<file path="config.mk">
export PLATFORM = ihp-sg13g2
export DESIGN_NAME = text_line_writer
export DESIGN_NICKNAME = d
export VERILOG_FILES = /design/src/rtl/vga_text_pkg.sv /design/src/rtl/hex_to_ascii.sv /design/src/rtl/text_line_writer.sv
export SDC_FILE = /design/constraint.sdc
export NUM_CORES = 1
export LEC_CHECK = 0
export BUFFER_PORTS_ARGS = -buffer_cell sg13g2_buf_2
export CORE_MARGIN = 20
export CORE_UTILIZATION = 54
export CTS_CLUSTER_SIZE = 8
export DETAILED_ROUTE_END_ITERATION = 7
export PLACE_DENSITY = 0.77
export SLEW_MARGIN = 20
export SYNTH_ARGS = -nofsm -noshare
export SYNTH_HDL_FRONTEND = slang
export SYNTH_SLANG_ARGS = --single-unit
</file>
<file path="constraint.sdc">
create_clock -name iCLK_100 -period 2.4 [get_ports iCLK_100]
set_input_delay 0.24 -clock iCLK_100 [delete_from_list [all_inputs] [get_ports iCLK_100]]
set_output_delay 0.24 -clock iCLK_100 [all_outputs]
set_load 0.05 [all_outputs]
</file>
<file path="src/rtl/vga_text_pkg.sv">
// Shared constants and state type for the register-dump text line writer.
package vga_text_pkg;

  localparam int LINE_CHARS      = 24;
  localparam int PULSES_PER_LINE = 25;

  localparam logic [7:0] ASCII_SPACE = 8'h20;
  localparam logic [7:0] ASCII_R     = 8'h52;
  localparam logic [7:0] ASCII_EQ    = 8'h3D;
  localparam logic [7:0] ASCII_ZERO  = 8'h30;

  typedef enum logic [1:0] {
    IDLE = 2'd0,
    HIGH = 2'd1,
    LOW  = 2'd2,
    FIN  = 2'd3
  } line_state_e;

endpackage

</file>
<file path="src/rtl/hex_to_ascii.sv">
// Combinational nibble to uppercase ASCII hex digit.
module hex_to_ascii (
  input  logic [3:0] nibble,
  output logic [7:0] ascii
);

  // 0-9 map onto '0'..'9', 10-15 onto 'A'..'F'
  always_comb begin
    if (nibble < 4'd10) ascii = 8'h30 + {4'd0, nibble};
    else                ascii = 8'h37 + {4'd0, nibble};
  end

endmodule

</file>
<file path="src/rtl/text_line_writer.sv">
// Emits one 25-character text line "Rnn=hhhhhhhh" plus padding, one strobe per character.
module text_line_writer
  import vga_text_pkg::*;
#(
  parameter int HOLD_CYC = 4,
  parameter int GAP_CYC  = 4
) (
  input  logic        iCLK_100,
  input  logic        iCLRN,
  input  logic        start,
  input  logic [4:0]  reg_idx,
  input  logic [31:0] word,
  output logic [7:0]  char_data,
  output logic        ready,
  output logic        en,
  output logic        busy,
  output logic        done
);

  localparam logic [7:0] HOLD_LOAD = 8'(HOLD_CYC - 1);
  localparam logic [7:0] GAP_LOAD  = 8'(GAP_CYC - 1);
  localparam logic [4:0] LAST_K    = 5'(LINE_CHARS);

  line_state_e state;
  logic [7:0]  cnt;
  logic [4:0]  k;
  logic [4:0]  idx_q;
  logic [31:0] word_q;

  logic        accept;
  logic        last_phase;
  logic        advance;
  logic [4:0]  k_nx;
  logic [4:0]  idx_nx;
  logic [31:0] word_nx;
  logic [2:0]  nib_pos;
  logic [3:0]  nibble;
  logic [7:0]  hex_chr;
  logic [1:0]  tens;
  logic [3:0]  ones;
  logic [7:0]  char_nx;

  // The character register is loaded with the value for the character about to
  // start, so the look-up runs on next-cycle k and operands.
  assign accept     = (state == IDLE) && start;
  assign last_phase = (cnt == 8'd0);
  assign advance    = (state == LOW) && last_phase && (k != LAST_K);
  assign k_nx       = accept ? 5'd0 : (advance ? k + 5'd1 : k);
  assign idx_nx     = accept ? reg_idx : idx_q;
  assign word_nx    = accept ? word : word_q;
  assign nib_pos    = 3'(4'd11 - k_nx[3:0]);
  assign nibble     = word_nx[{nib_pos, 2'b00} +: 4];

  hex_to_ascii u_hex (
    .nibble (nibble),
    .ascii  (hex_chr)
  );

  // Decimal split of the register index (0..31)
  always_comb begin
    if (idx_nx >= 5'd30) begin
      tens = 2'd3;
      ones = 4'(idx_nx - 5'd30);
    end else if (idx_nx >= 5'd20) begin
      tens = 2'd2;
      ones = 4'(idx_nx - 5'd20);
    end else if (idx_nx >= 5'd10) begin
      tens = 2'd1;
      ones = 4'(idx_nx - 5'd10);
    end else begin
      tens = 2'd0;
      ones = idx_nx[3:0];
    end
  end

  // Character selected by position within the line
  always_comb begin
    char_nx = ASCII_SPACE;
    if (k_nx == 5'd0)                         char_nx = ASCII_R;
    else if (k_nx == 5'd1)                    char_nx = ASCII_ZERO + {6'd0, tens};
    else if (k_nx == 5'd2)                    char_nx = ASCII_ZERO + {4'd0, ones};
    else if (k_nx == 5'd3)                    char_nx = ASCII_EQ;
    else if (k_nx >= 5'd4 && k_nx <= 5'd11)   char_nx = hex_chr;
  end

  // Line sequencer: one shared down-counter times both strobe phases
  always_ff @(posedge iCLK_100 or negedge iCLRN) begin
    if (!iCLRN) begin
      state     <= IDLE;
      cnt       <= 8'd0;
      k         <= 5'd0;
      idx_q     <= 5'd0;
      word_q    <= 32'd0;
      char_data <= 8'h00;
      ready     <= 1'b0;
      en        <= 1'b0;
      busy      <= 1'b0;
      done      <= 1'b0;
    end else begin
      done <= 1'b0;
      case (state)
        IDLE: begin
          if (accept) begin
            state     <= HIGH;
            cnt       <= HOLD_LOAD;
            k         <= k_nx;
            idx_q     <= reg_idx;
            word_q    <= word;
            char_data <= char_nx;
            ready     <= 1'b1;
            en        <= 1'b1;
            busy      <= 1'b1;
          end
        end
        HIGH: begin
          if (last_phase) begin
            state <= LOW;
            cnt   <= GAP_LOAD;
            ready <= 1'b0;
          end else begin
            cnt <= cnt - 8'd1;
          end
        end
        LOW: begin
          if (!last_phase) begin
            cnt <= cnt - 8'd1;
          end else if (advance) begin
            state     <= HIGH;
            cnt       <= HOLD_LOAD;
            k         <= k_nx;
            char_data <= char_nx;
            ready     <= 1'b1;
          end else begin
            state <= FIN;
            done  <= 1'b1;
          end
        end
        FIN: begin
          state     <= IDLE;
          char_data <= 8'h00;
          en        <= 1'b0;
          busy      <= 1'b0;
        end
        default: state <= IDLE;
      endcase
    end
  end

endmodule

</file>
Word level (Yosys, flattened, before mapping)
Cells that the tools add are included.
Operators by class
  add/sub/neg operators: 10
  $lt $le $gt $ge: 6
  eq/ne operators: 12
  shift operators: 1
  mux-type cells: 43
  reductions and logical operators: 17
Operators by type and width (count)
  $mux W8: 13
  $pmux W8 S3: 2
  $mux W32: 1
  $shiftx A32 B6 Y4: 1
  $mux W5: 6
  $add A6 B4 Y7 const A: 3
  $mux W2: 6
  $mux W4: 3
  $eq A5 B2 Y1 const B: 2
  $ge A5 B5 Y1 const B: 2
  $pmux W5 S2: 1
  $logic_not A8 Y1: 1
  $mux W1: 8
  $ne A2 B2 Y1 const B: 4
  $pmux W2 S4: 1
  $reduce_and A4 Y1: 2
  $sub A4 B4 Y4 const B: 2
  $sub A8 B1 Y8 const B: 1
  $add A6 B2 Y7 const A: 1
  $reduce_and A3 Y1: 2
  $reduce_bool A3 Y1: 2
  $add A5 B1 Y5 const B: 1
  $eq A5 B1 Y1 const B: 1
  $ge A5 B3 Y1 const B: 1
  other kinds (17): 22
Storage, ports and cells
  register bits: 63
  output and inout port bits: 12

Depth between registers and ports, before layout
Gate-level depths: netlist of the first run.
  word-level depth: 17
  mapped depth: 13

Hierarchy
Synthesis of the first run repeated with hierarchy kept, for this count alone.
Second synthesis, totals
  cells, all modules: 363
  area total of the unflattened synthesis: 6376.7 µm²
Modules (own cells, without submodules)
  text_line_writer: times used 1, cells each 350, area an instance 6255.2 µm²
  hex_to_ascii: times used 1, cells each 13, area an instance 121.6 µm²

Worst setup path before layout of the first run
No wires, ideal clock.
  path type: register -> register
  from: register cnt[0]
  to: register char_data[0]
  library setup time: 0.128 ns
  arrival time: 1.639 ns
  slack: 0.633 ns
  stages on the path, launching flop included: 13
  period minus slack after synthesis: 1.767 ns
  path through: dfrbpq_1 buf_8 or4_1 nor4_2 buf_4 nand3_1 buf_4 a221oi_1 a221oi_1 a221oi_1 o21ai_1 xnor2_1 o21ai_1
Between the ends
  longest elaborated chain between the ends: 17
RTL lines
  start: declaration: line text_line_writer.sv:25  | logic [7:0] cnt;
  start signal: assignment: line text_line_writer.sv:121  | cnt <= cnt - 8'd1;
  start signal: assignment: line text_line_writer.sv:126  | cnt <= cnt - 8'd1;
  $logic_not A8 Y1 (*): line text_line_writer.sv:46  | assign last_phase = (cnt == 8'd0);
  $logic_and A1 B1 Y1 (2 in a row): line text_line_writer.sv:47  | assign advance = (state == LOW) && last_phase && (k != LAST_K);
  $mux W5 (2 in a row): line text_line_writer.sv:48  | assign k_nx = accept ? 5'd0 : (advance ? k + 5'd1 : k);
  $sub A2 B3 Y3: line text_line_writer.sv:51  | assign nib_pos = 3'(4'd11 - k_nx[3:0]);
  $shiftx A32 B6 Y4: line text_line_writer.sv:52  | assign nibble = word_nx[{nib_pos, 2'b00} +: 4];
  $add A6 B4 Y7, or another cell as far along: line hex_to_ascii.sv:10  | else ascii = 8'h37 + {4'd0, nibble};
  $mux W8: line hex_to_ascii.sv:9  | if (nibble < 4'd10) ascii = 8'h30 + {4'd0, nibble};
  $mux W8: line text_line_writer.sv:83  | else if (k_nx >= 5'd4 && k_nx <= 5'd11) char_nx = hex_chr;
  $mux W8: line text_line_writer.sv:82  | else if (k_nx == 5'd3) char_nx = ASCII_EQ;
  $mux W8: line text_line_writer.sv:81  | else if (k_nx == 5'd2) char_nx = ASCII_ZERO + {4'd0, ones};
  $mux W8: line text_line_writer.sv:80  | else if (k_nx == 5'd1) char_nx = ASCII_ZERO + {6'd0, tens};
  $mux W8: line text_line_writer.sv:79  | if (k_nx == 5'd0) char_nx = ASCII_R;
  $mux W8: line text_line_writer.sv:127  | end else if (advance) begin
  $mux W8: line text_line_writer.sv:125  | if (!last_phase) begin
  $pmux W8 S3: line text_line_writer.sv:101  | case (state)
  end signal: assignment: line text_line_writer.sv:109  | char_data <= char_nx;
  end signal: assignment: line text_line_writer.sv:131  | char_data <= char_nx;
  end: declaration: line text_line_writer.sv:13  | output logic [7:0] char_data,
Mark *: on every way between the ends. The rest lies on a longest branch, timed or not. The select of a mux whose other input is x is not followed.
A chain may end at the register's enable or synchronous reset.

Worst setup path after layout of the first run
  from: register state[1]
  to: register char_data[0]
Between the ends
  longest elaborated chain between the ends: 17
RTL lines
  start: declaration: line text_line_writer.sv:24  | line_state_e state;
  start signal: assignment: line text_line_writer.sv:89  | state <= IDLE;
  start signal: assignment: line text_line_writer.sv:104  | state <= HIGH;
  start signal: assignment: line text_line_writer.sv:117  | state <= LOW;
  $eq A2 B2 Y1: line text_line_writer.sv:47, text_line_writer.sv:101
  $logic_and A1 B1 Y1 (2 in a row): line text_line_writer.sv:47
  $mux W5 (2 in a row): line text_line_writer.sv:48
  $sub A2 B3 Y3: line text_line_writer.sv:51
  $shiftx A32 B6 Y4: line text_line_writer.sv:52
  $add A6 B4 Y7, or another cell as far along: line hex_to_ascii.sv:10
  $mux W8: line hex_to_ascii.sv:9
  $mux W8: line text_line_writer.sv:83
  $mux W8: line text_line_writer.sv:82
  $mux W8: line text_line_writer.sv:81
  $mux W8: line text_line_writer.sv:80
  $mux W8: line text_line_writer.sv:79
  $mux W8: line text_line_writer.sv:127
  $mux W8: line text_line_writer.sv:125
  $pmux W8 S3: line text_line_writer.sv:101
Several ways; a longest one is shown, not always the timed one. The select of a mux whose other input is x is not followed.

==> results of run 1 <==
==> power groups by stage <==
stage	Combinational, mW	Clock (mW)	Sequential [mW]
2_1_floorplan	0.942	0	2.24
3_3_place_gp	1.28	0	2.19
3_5_place_dp	1.30	0	2.21
4_1_cts	1.32	0.804	2.20
5_1_grt	1.45	0.856	2.23
6_report	1.33	0.791	2.19
==> area by class of cell <==
class	count	area, um^2
Fill cell	591	4170
Clock inverter	2	10.9
Clock buffer	17	392
Sequential cell	62	3040
Inverter	12	65.3
Timing Repair Buffer	92	784
Tie cell	1	7.26
Multi-Input combinational cell	290	3170
==> stage by stage <==
stage / cell area [um^2] / instances / setup slack [ns]
final: 7460 / 476 / 0.246
after global routing: 7460 / 476 / 0.0926
after CTS: 7460 / 476 / 0.205
after detailed placement: 7060 / 457 / 0.183
after global placement: 7060 / 457 / 0.221
after floorplan: 6600 / 397 / 0.633
==> worst max-delay path: stages, from the launching register on <==
cell	delay (ns)
dfrbpq_1	0.25
nand2b_1	0.18
nor4_2	0.21
buf_1	0.21
buf_2	0.16
nand2_1	0.07
a221oi_1	0.18
a221oi_1	0.11
a221oi_1	0.20
o21ai_1	0.21
xnor2_1	0.15
o21ai_1	0.09
==> synthesized netlist by cell type, drive strengths merged <==
cell	n	share of area, %
dfrbpq	62	46
mux2	39	11
o21ai	38	5.2
a21oi	32	4.4
buf	32	4.9
nand2	30	3.4
nor2	28	3.1
nand3	21	2.9
nor3	15	2.4
a221oi	14	3.1
inv	12	0.99
a21o	9	1.7
a22oi	9	1.5
nand2b	8	1.1
nor2b	8	1.2
or3	7	1.3
and2	6	0.83
or2	5	0.69
xor2	5	1.1
nand4	4	0.66
nor4	3	0.83
xnor2	3	0.66
and3	2	0.39
and4	2	0.44
nand3b	1	0.19
or4	1	0.22
tielo	1	0.11
==> registers in the layout, indices dropped and copies added, names as in the netlist <==
signal     count
busy           1
char_data      7
cnt            8
done           1
idx_q          5
k              5
ready          1
state          2
word_q        32
==> per-layer routing <==
layer,share of wire (%),track usage (%),up-vias
Metal5,0,0,-
Metal4,3.9,0.186,0
Metal3,46,13.9,107
Metal2,50,19.8,1451
Metal1,-,-,1624
==> kinds of logic (layout without fill, tap and decap cells) <==
family | after synthesis | after routing | synth area share [%]
compound gates | 102 | 102 | 15.9
flops | 62 | 62 | 46.1
xor+xnor | 8 | 8 | 1.76
mux | 39 | 39 | 10.7
buf+inv | 44 | 123 | 5.86
other cells | 1 | 1 | 0.110
simple gates | 141 | 141 | 19.6
==> how the worst max path moves through the flow <==
stage                  start           end  slack [ns]  depth (start not counted)
floorplan             cnt[0]  char_data[0]        0.63                         12
global placement       start  char_data[3]        0.22                         12
detailed placement     start  char_data[3]        0.18                         12
CTS                 state[1]  char_data[3]        0.20                         11
global route        state[1]  char_data[0]        0.09                         10
finish              state[1]  char_data[0]        0.25                         11
==> results.cfg, run 1 <==
[place]
io_buffers = 50
gp_congestion = 0.507
hpwl_um = 10600

[global_route]
grt_pass1_vias = 3243
gr-total-overflow = 0
antenna_found_initial = 0
grt_pass1_wl_um = 20800
grt_max_degree = 17
grtUsageTotal_pct = 8.30

[yosys]
postSynthAreaPerCell_um2 = 16.6
synth-seq-cells = 62
synth_warnings = 1
syn-cell-area_um2 = 6600
netlist_instances = 397
synth.net_count = 437
synth_cell_types = 34
seq_area_frac_synth_pct = 46.1

[flow_run]
drv_cap = 0

[setup_path]
r2r_end = char_data[0]
endpoint_kind = flop
cp_max_fo = 8
r2r_slack_ns = 0.25
arrival_ns = 2.36
criticalPathCategory = reg -> reg
crit_required_ns = 2.60
r2r_start = state[1]
reg2reg_depth = 11
cp-start-kind = flop

[status]
violations = max-fanout violations
status = finished with violations

[power]
peakVddDrop_uv = 5840
comb_power_share_pct = 30.9
power_frac_seq_pct = 50.8
power_density_nw_per_um2 = 578
leakage_nw = 305
switchingPower_mw = 1.22
swShare_pct = 28.3
clkPwrFrac_pct = 18.3
finalPower_mw = 4.32
internal_power_mw = 3.09

[min_path]
hold_end = word_q[8]
hp-start = word[8]
hp-class = in -> reg
whs_path_depth = 2

[final_layout]
final_common_cell = dfrbpq_1
syn2layout_area_growth_pct = 13.2
final_cell_mix = 62 x dfrbpq_1, 55 x buf_2, 39 x mux2_1
layout-drive-gt1-share_pct = 17.0
n_antenna_cell = 0
nets = 516
final_util_pct = 64.2

[floorplan]
pin_count = 52
fp.coreArea_um2 = 11600
die_area_um2 = 22700
initial_core_util_pct = 56.7
fp.dieH_um = 151
row_count = 28
dieWidth_um = 151
taps = 0

[detailed_routing]
drc = 0
dr.pass1.iters = 4
metal2_length_um = 6640
detail_route.wl_per_cell_um = 27.6
metal4WireLength_um = 515
drt_wl_total_um = 13200
drt_iter0_drc = 210
via_per_inst = 6.68
ant_nets = 0
wl_metal3_um = 6000
vias = 3182

[timing]
finalHoldViolations = 0
maxSlewHeadroom_pct = 87.1
fin_crit_sh_pct = 89.8
worst_pin_slew_ns = 0.324
tns_ns = 0
min_period_ns = 2.15
max_freq_mhz = 464
drv_fanout = 1
rsz0062_at_grt = no
drv_slew = 0
holdWs_ns = 0.0969
setup_viol = 0
clock_skew_ns = 0.00286

[clocking]
root_buffer = buf_4
cts.reportedPaths.clkPinSlew_ns = 0.03
clk_path_buf_depth = 2
cts_hold_buf = 0
cts_resized = 0
clkSinkCount = 62
cts_setup_buffers = 0
cts_tree = built
cts_buffers = 17
htreeDepth = 4
clock_latency_ns = 0.33
Power figures use the tool's default switching activity.
==> run 2, diff against run 1 <==
- ABC_AREA: default -> 1
- PLACE_DENSITY: 0.77 -> 0.78
==> results.cfg, run 2 <==
[status]
status = finished with violations
violations = max-fanout violations

[timing]
maxSlewHeadroom_pct = 89.6
setup_viol = 0
min_period_ns = 2.08
holdWs_ns = 0.126
drv_fanout = 1
finalHoldViolations = 0
drv_slew = 0
fin_crit_sh_pct = 86.7
worst_pin_slew_ns = 0.260
fin_ws_ns = 0.319
clock_skew_ns = 0.00403
max_freq_mhz = 481
tns_ns = 0
rsz0062_at_grt = no

[final_layout]
final_util_pct = 66.6
nets = 492
layout-drive-gt1-share_pct = 21.5
reg_top3 = word_q: 32 flops, cnt: 8 flops, char_data: 7 flops
n_antenna_cell = 0
fin_cells = 452
syn2layout_area_growth_pct = 15.7
final_common_cell = nand2_1
stdcell_area_um2 = 6780
largest-register = word_q
final_cell_mix = 63 x nand2_1, 62 x dfrbpq_1, 50 x buf_2
largest_reg_flops = 32

[detailed_routing]
wl_metal3_um = 4630
metal4WireLength_um = 277
drt_iter0_drc = 126
vias = 2669
metal2_length_um = 5920
dr.pass1.iters = 4
detail_route.wl_per_cell_um = 24.0
drc = 0
ant_nets = 0
drt_wl_total_um = 10800
via_per_inst = 5.90

[setup_path]
endpoint_kind = flop
cp_max_fo = 5
cp-start-kind = flop
arrival_ns = 2.28
worst_path_max_delay_cell = nand4_1
worstPathCellList = nor2_2 > nand4_1 > nor2_1 > nand3_1 > nand2b_2 > nand2_2 > nor2_2 > nand2_1 > nor2b_1 > nor2_1 > nand3_1 > nand2_1 > nand2_1 > nand2_2 > inv_2 > nand2_1 > nand2_1 > nand2_1 > o21ai_1
crit_top_cell = nand2_1
critPathLaunch = cnt[0]
max_stage_delay_ns = 0.22
r2r_slack_ns = 0.32
r2r_end = char_data[6]
reg2reg_depth = 19
crit_path_end = char_data[6]
criticalPathCategory = reg -> reg
r2r_start = cnt[0]
crit_required_ns = 2.60

[yosys]
synth_top_cell_area_share_pct = 51.8
ys_dominant_reg_cell = dfrbpq_1
synth_warnings = 1
synth.net_count = 410
seq_area_frac_synth_pct = 51.8
synthTopCellsByArea = dfrbpq_1 52%, nand2_1 7.8%, mux2_1 6.5%
yosysTopAreaCell = dfrbpq_1
yosys.cell_count.top_type = nand2_1
synth_cell_types = 31
syn-cell-area_um2 = 5860
postSynthAreaPerCell_um2 = 15.8
synthTopCellsByCount = 63 x nand2_1, 62 x dfrbpq_1, 42 x inv_1
synth-seq-cells = 62
netlist_instances = 370

[clocking]
clkSinkCount = 62
root_buffer = buf_4
clock_latency_ns = 0.33
cts_buffers = 17
clk_path_buf_depth = 2
htreeDepth = 4
cts_resized = 0
cts_tree = built
cts.reportedPaths.clkPinSlew_ns = 0.03

[place]
post_dp_cell_area_um2 = 6350
placed_cells = 430
hpwl_um = 8500
io_buffers = 50
gp_congestion = 0.516
dp_slack_ns = 0.287

[flow_run]
drv_cap = 0

[floorplan]
fp.dieH_um = 144
pin_count = 52
taps = 0
initial_core_util_pct = 57.5
fp.coreArea_um2 = 10200
row_count = 26
die_area_um2 = 20800
dieWidth_um = 144

[global_route]
gr-total-overflow = 0
grt_pass1_wl_um = 17700
grt_max_degree = 17
grt_pass1_vias = 2799
antenna_found_initial = 0
grtUsageTotal_pct = 7.45

[min_path]
hp-class = in -> reg

[power]
finalPower_mw = 4.40
leakage_nw = 256
power_density_nw_per_um2 = 648
peakVddDrop_uv = 8060
[run 2: cell count changes in the layout (fill, tap and decap cells not counted), moves of 6 or more]
cell,previous run,this run
nor3_1,12,3
nor2_2,1,10
a21oi_1,32,17
or3_1,7,0
buf_1,36,21
a221oi_1,14,1
mux2_1,39,21
nand2b_1,8,15
a22oi_1,9,3
inv_1,14,44
nand2_1,29,63
[run 2: cell families after synthesis]
kind of cell / synth area share [%]
AO/OA/AOI/OAI: 9.90
XOR/XNOR: 0.248
buffers and inverters: 6.34
flip-flops: 51.8
multiplexers: 7.86
other: 0.124
AND/OR/NAND/NOR: 23.7
[run 2: worst min-delay path by stage]
stage          slack (ns)    endpoint  cells after the start  startpoint
6_report             0.13   word_q[6]                      2     word[6]
5_1_grt               0.1   word_q[9]                      2     word[9]
4_1_cts              0.11  word_q[29]                      2    word[29]
3_5_place_dp         0.26      cnt[6]                      1      cnt[6]
3_3_place_gp         0.26      cnt[6]                      1      cnt[6]
2_1_floorplan        0.25      cnt[6]                      1      cnt[6]
[run 2: critical path, delay by kind of cell, from the launching register on]
family / cells / cell delay, ns
and+or+nand+nor: 17 / 1.69
DFF: 1 / 0.20
buffers and inverters: 1 / 0.04
AOI/OAI and AO/OA: 1 / 0.04
[run 2: layout make-up]
class / count / area [um^2]
Clock buffer: 17 / 392
Clock inverter: 2 / 10.9
Fill cell: 501 / 3410
Inverter: 47 / 269
Multi-Input combinational cell: 251 / 2450
Sequential cell: 62 / 3040
Tie cell: 1 / 7.26
Timing Repair Buffer: 72 / 621
[run 2: repair_timing]
action | 4_1_cts | 5_1_grt
setup endpoints to repair | 0 | 2
hold buffers | 0 | 0
setup buffers | 0 | 3
[run 2: layer usage]
layer	share of wire [%]	track usage [%]
Metal2	55	19.6
Metal3	43	11.2
Metal5	0.10	0
Metal4	2.6	0.0438
[run 2: power breakdown]
group	internal, mW	switching [mW]
combinational	0.572	0.941
sequential	1.98	0.108
clock	0.503	0.287
total	3.06	1.34
==> run 3, diff against run 2 <==
- CORE_UTILIZATION: 54 -> 51
- PLACE_DENSITY: 0.78 -> 0.77
- clock period: 2.4 -> 1.7 ns (I/O delays scaled with it)
==> results.cfg, run 3 (synthesized netlist as in run 2, its figures left out) <==
[status]
status = finished with violations
violations = max-fanout violations, negative setup slack

[floorplan]
dieWidth_um = 147
row_count = 27
initial_core_util_pct = 53.7
fp.dieH_um = 147
die_area_um2 = 21700
pin_count = 52
fp.coreArea_um2 = 10900
taps = 0

[setup_path]
criticalPathCategory = reg -> reg
arrival_ns = 2.16
r2r_start = cnt[0]
critPathLaunch = cnt[0]
cp_max_fo = 5
endpoint_kind = flop
crit_required_ns = 1.91
cp-start-kind = flop

[final_layout]
n_antenna_cell = 0
nets = 582
largest_reg_flops = 32
layout-drive-gt1-share_pct = 25.3
reg_top3 = word_q: 32 flops, cnt: 8 flops, char_data: 7 flops
syn2layout_area_growth_pct = 30.0
stdcell_area_um2 = 7620
final_cell_mix = 96 x buf_1, 60 x dfrbpq_1, 59 x buf_2
largest-register = word_q
final_common_cell = buf_1

[detailed_routing]
dr.pass1.iters = 4
vias = 3104
wl_metal3_um = 4980
ant_nets = 0
detail_route.wl_per_cell_um = 22.7
drt_wl_total_um = 12300
metal4WireLength_um = 456
drc = 0
metal2_length_um = 6840
drt_iter0_drc = 210
via_per_inst = 5.73

[power]
peakVddDrop_uv = 9830
leakage_nw = 265
power_density_nw_per_um2 = 892

[clocking]
clock_latency_ns = 0.33
clk_path_buf_depth = 2
cts_buffers = 17
cts_hold_buf = 0
clkSinkCount = 62
cts_tree = built
htreeDepth = 4
root_buffer = buf_4
cts.reportedPaths.clkPinSlew_ns = 0.03

[timing]
setup_viol = 8
tns_ns = -1.70
worst_pin_slew_ns = 0.243
drv_slew = 0
drv_fanout = 1
maxSlewHeadroom_pct = 90.3
min_period_ns = 1.95
clock_skew_ns = 0.00554
fin_ws_ns = -0.247
max_freq_mhz = 514
holdWs_ns = 0.0453
fin_crit_sh_pct = 115
rsz0062_at_grt = yes
finalHoldViolations = 0

[place]
io_buffers = 50
hpwl_um = 8830
gp_congestion = 0.496
post_dp_cell_area_um2 = 6770

[global_route]
gr-total-overflow = 0
grt_pass1_vias = 3106
antenna_found_initial = 0
use_metal3_pct = 11.5
metal2_usage_pct = 21.8
grt_pass1_wl_um = 19300
gr-max-usage-layer = Metal2
grtUsageTotal_pct = 8.01
grt_max_degree = 17
use_metal4_pct = 0.0642

[min_path]
hp-class = in -> reg
hp-start = word[12]

[flow_run]
drv_cap = 0
## run 3: worst max-delay path, stage by stage, from the launching register on
cell	delay (ns)
dfrbpq_2	0.18
nor2_2	0.06
nand4_1	0.15
buf_1	0.11
nor3_2	0.13
buf_1	0.11
nand3_1	0.08
nand2_1	0.07
nor2_2	0.08
nor2_2	0.14
buf_8	0.12
buf_8	0.07
a21oi_2	0.06
a21oi_2	0.13
nand2_2	0.08
nor2_2	0.06
nor2b_1	0.04
o21ai_1	0.10
nand2_1	0.06
## run 3: power breakdown
group          internal [mW]  switching [mW]
combinational           1.17            1.56
clock                  0.710           0.400
sequential              2.81           0.144
total                   4.69            2.10
## run 3: path summary, 6_finish.rpt
check / end / slack, ns / cells past startpoint
max: char_data[2] / -0.25 / 18
min: word_q[12] / 0.05 / 2
max reg2reg: char_data[2] / -0.25 / 18
min reg2reg: cnt[6] / 0.28 / 1
max in group asynchronous: word_q[3] / 1.15 / 3
min in group asynchronous: cnt[3] / 0.10 / 1
## run 3: per-layer routing
layer   vias to the layer above  part of all wire (%)
Metal1                     1593                     -
Metal2                     1422                    56
Metal3                       84                    40
Metal4                        5                   3.7
Metal5                        -                  0.31
## run 3: through the flow
stage               utilization [%]  setup WS [ns]  instances  total power, mW
floorplan                         -       -0.00189        370             4.56
global placement               62.0         -0.106        481             5.20
detailed placement             62.0         -0.145        481             5.26
CTS                            68.7         -0.141        534             6.62
global route                   69.7         -0.362        542             7.17
finish                         69.7         -0.247        542             6.79
## run 3: what timing repair did
item | in CTS | in global routing
endpoints found under the setup margin | 7 | 16
setup buffers | 34 | 18
pin swaps | 17 | 19
gates resized for setup | 16 | 15
## run 3: cell type report
type	instances	area [um^2]
tie	1	7.26
sequential	62	3040
clock buffer	17	392
clock inverter	2	10.9
timing repair buffer	162	1370
multi-input combinational	251	2530
inverter	47	270
fill	507	3310
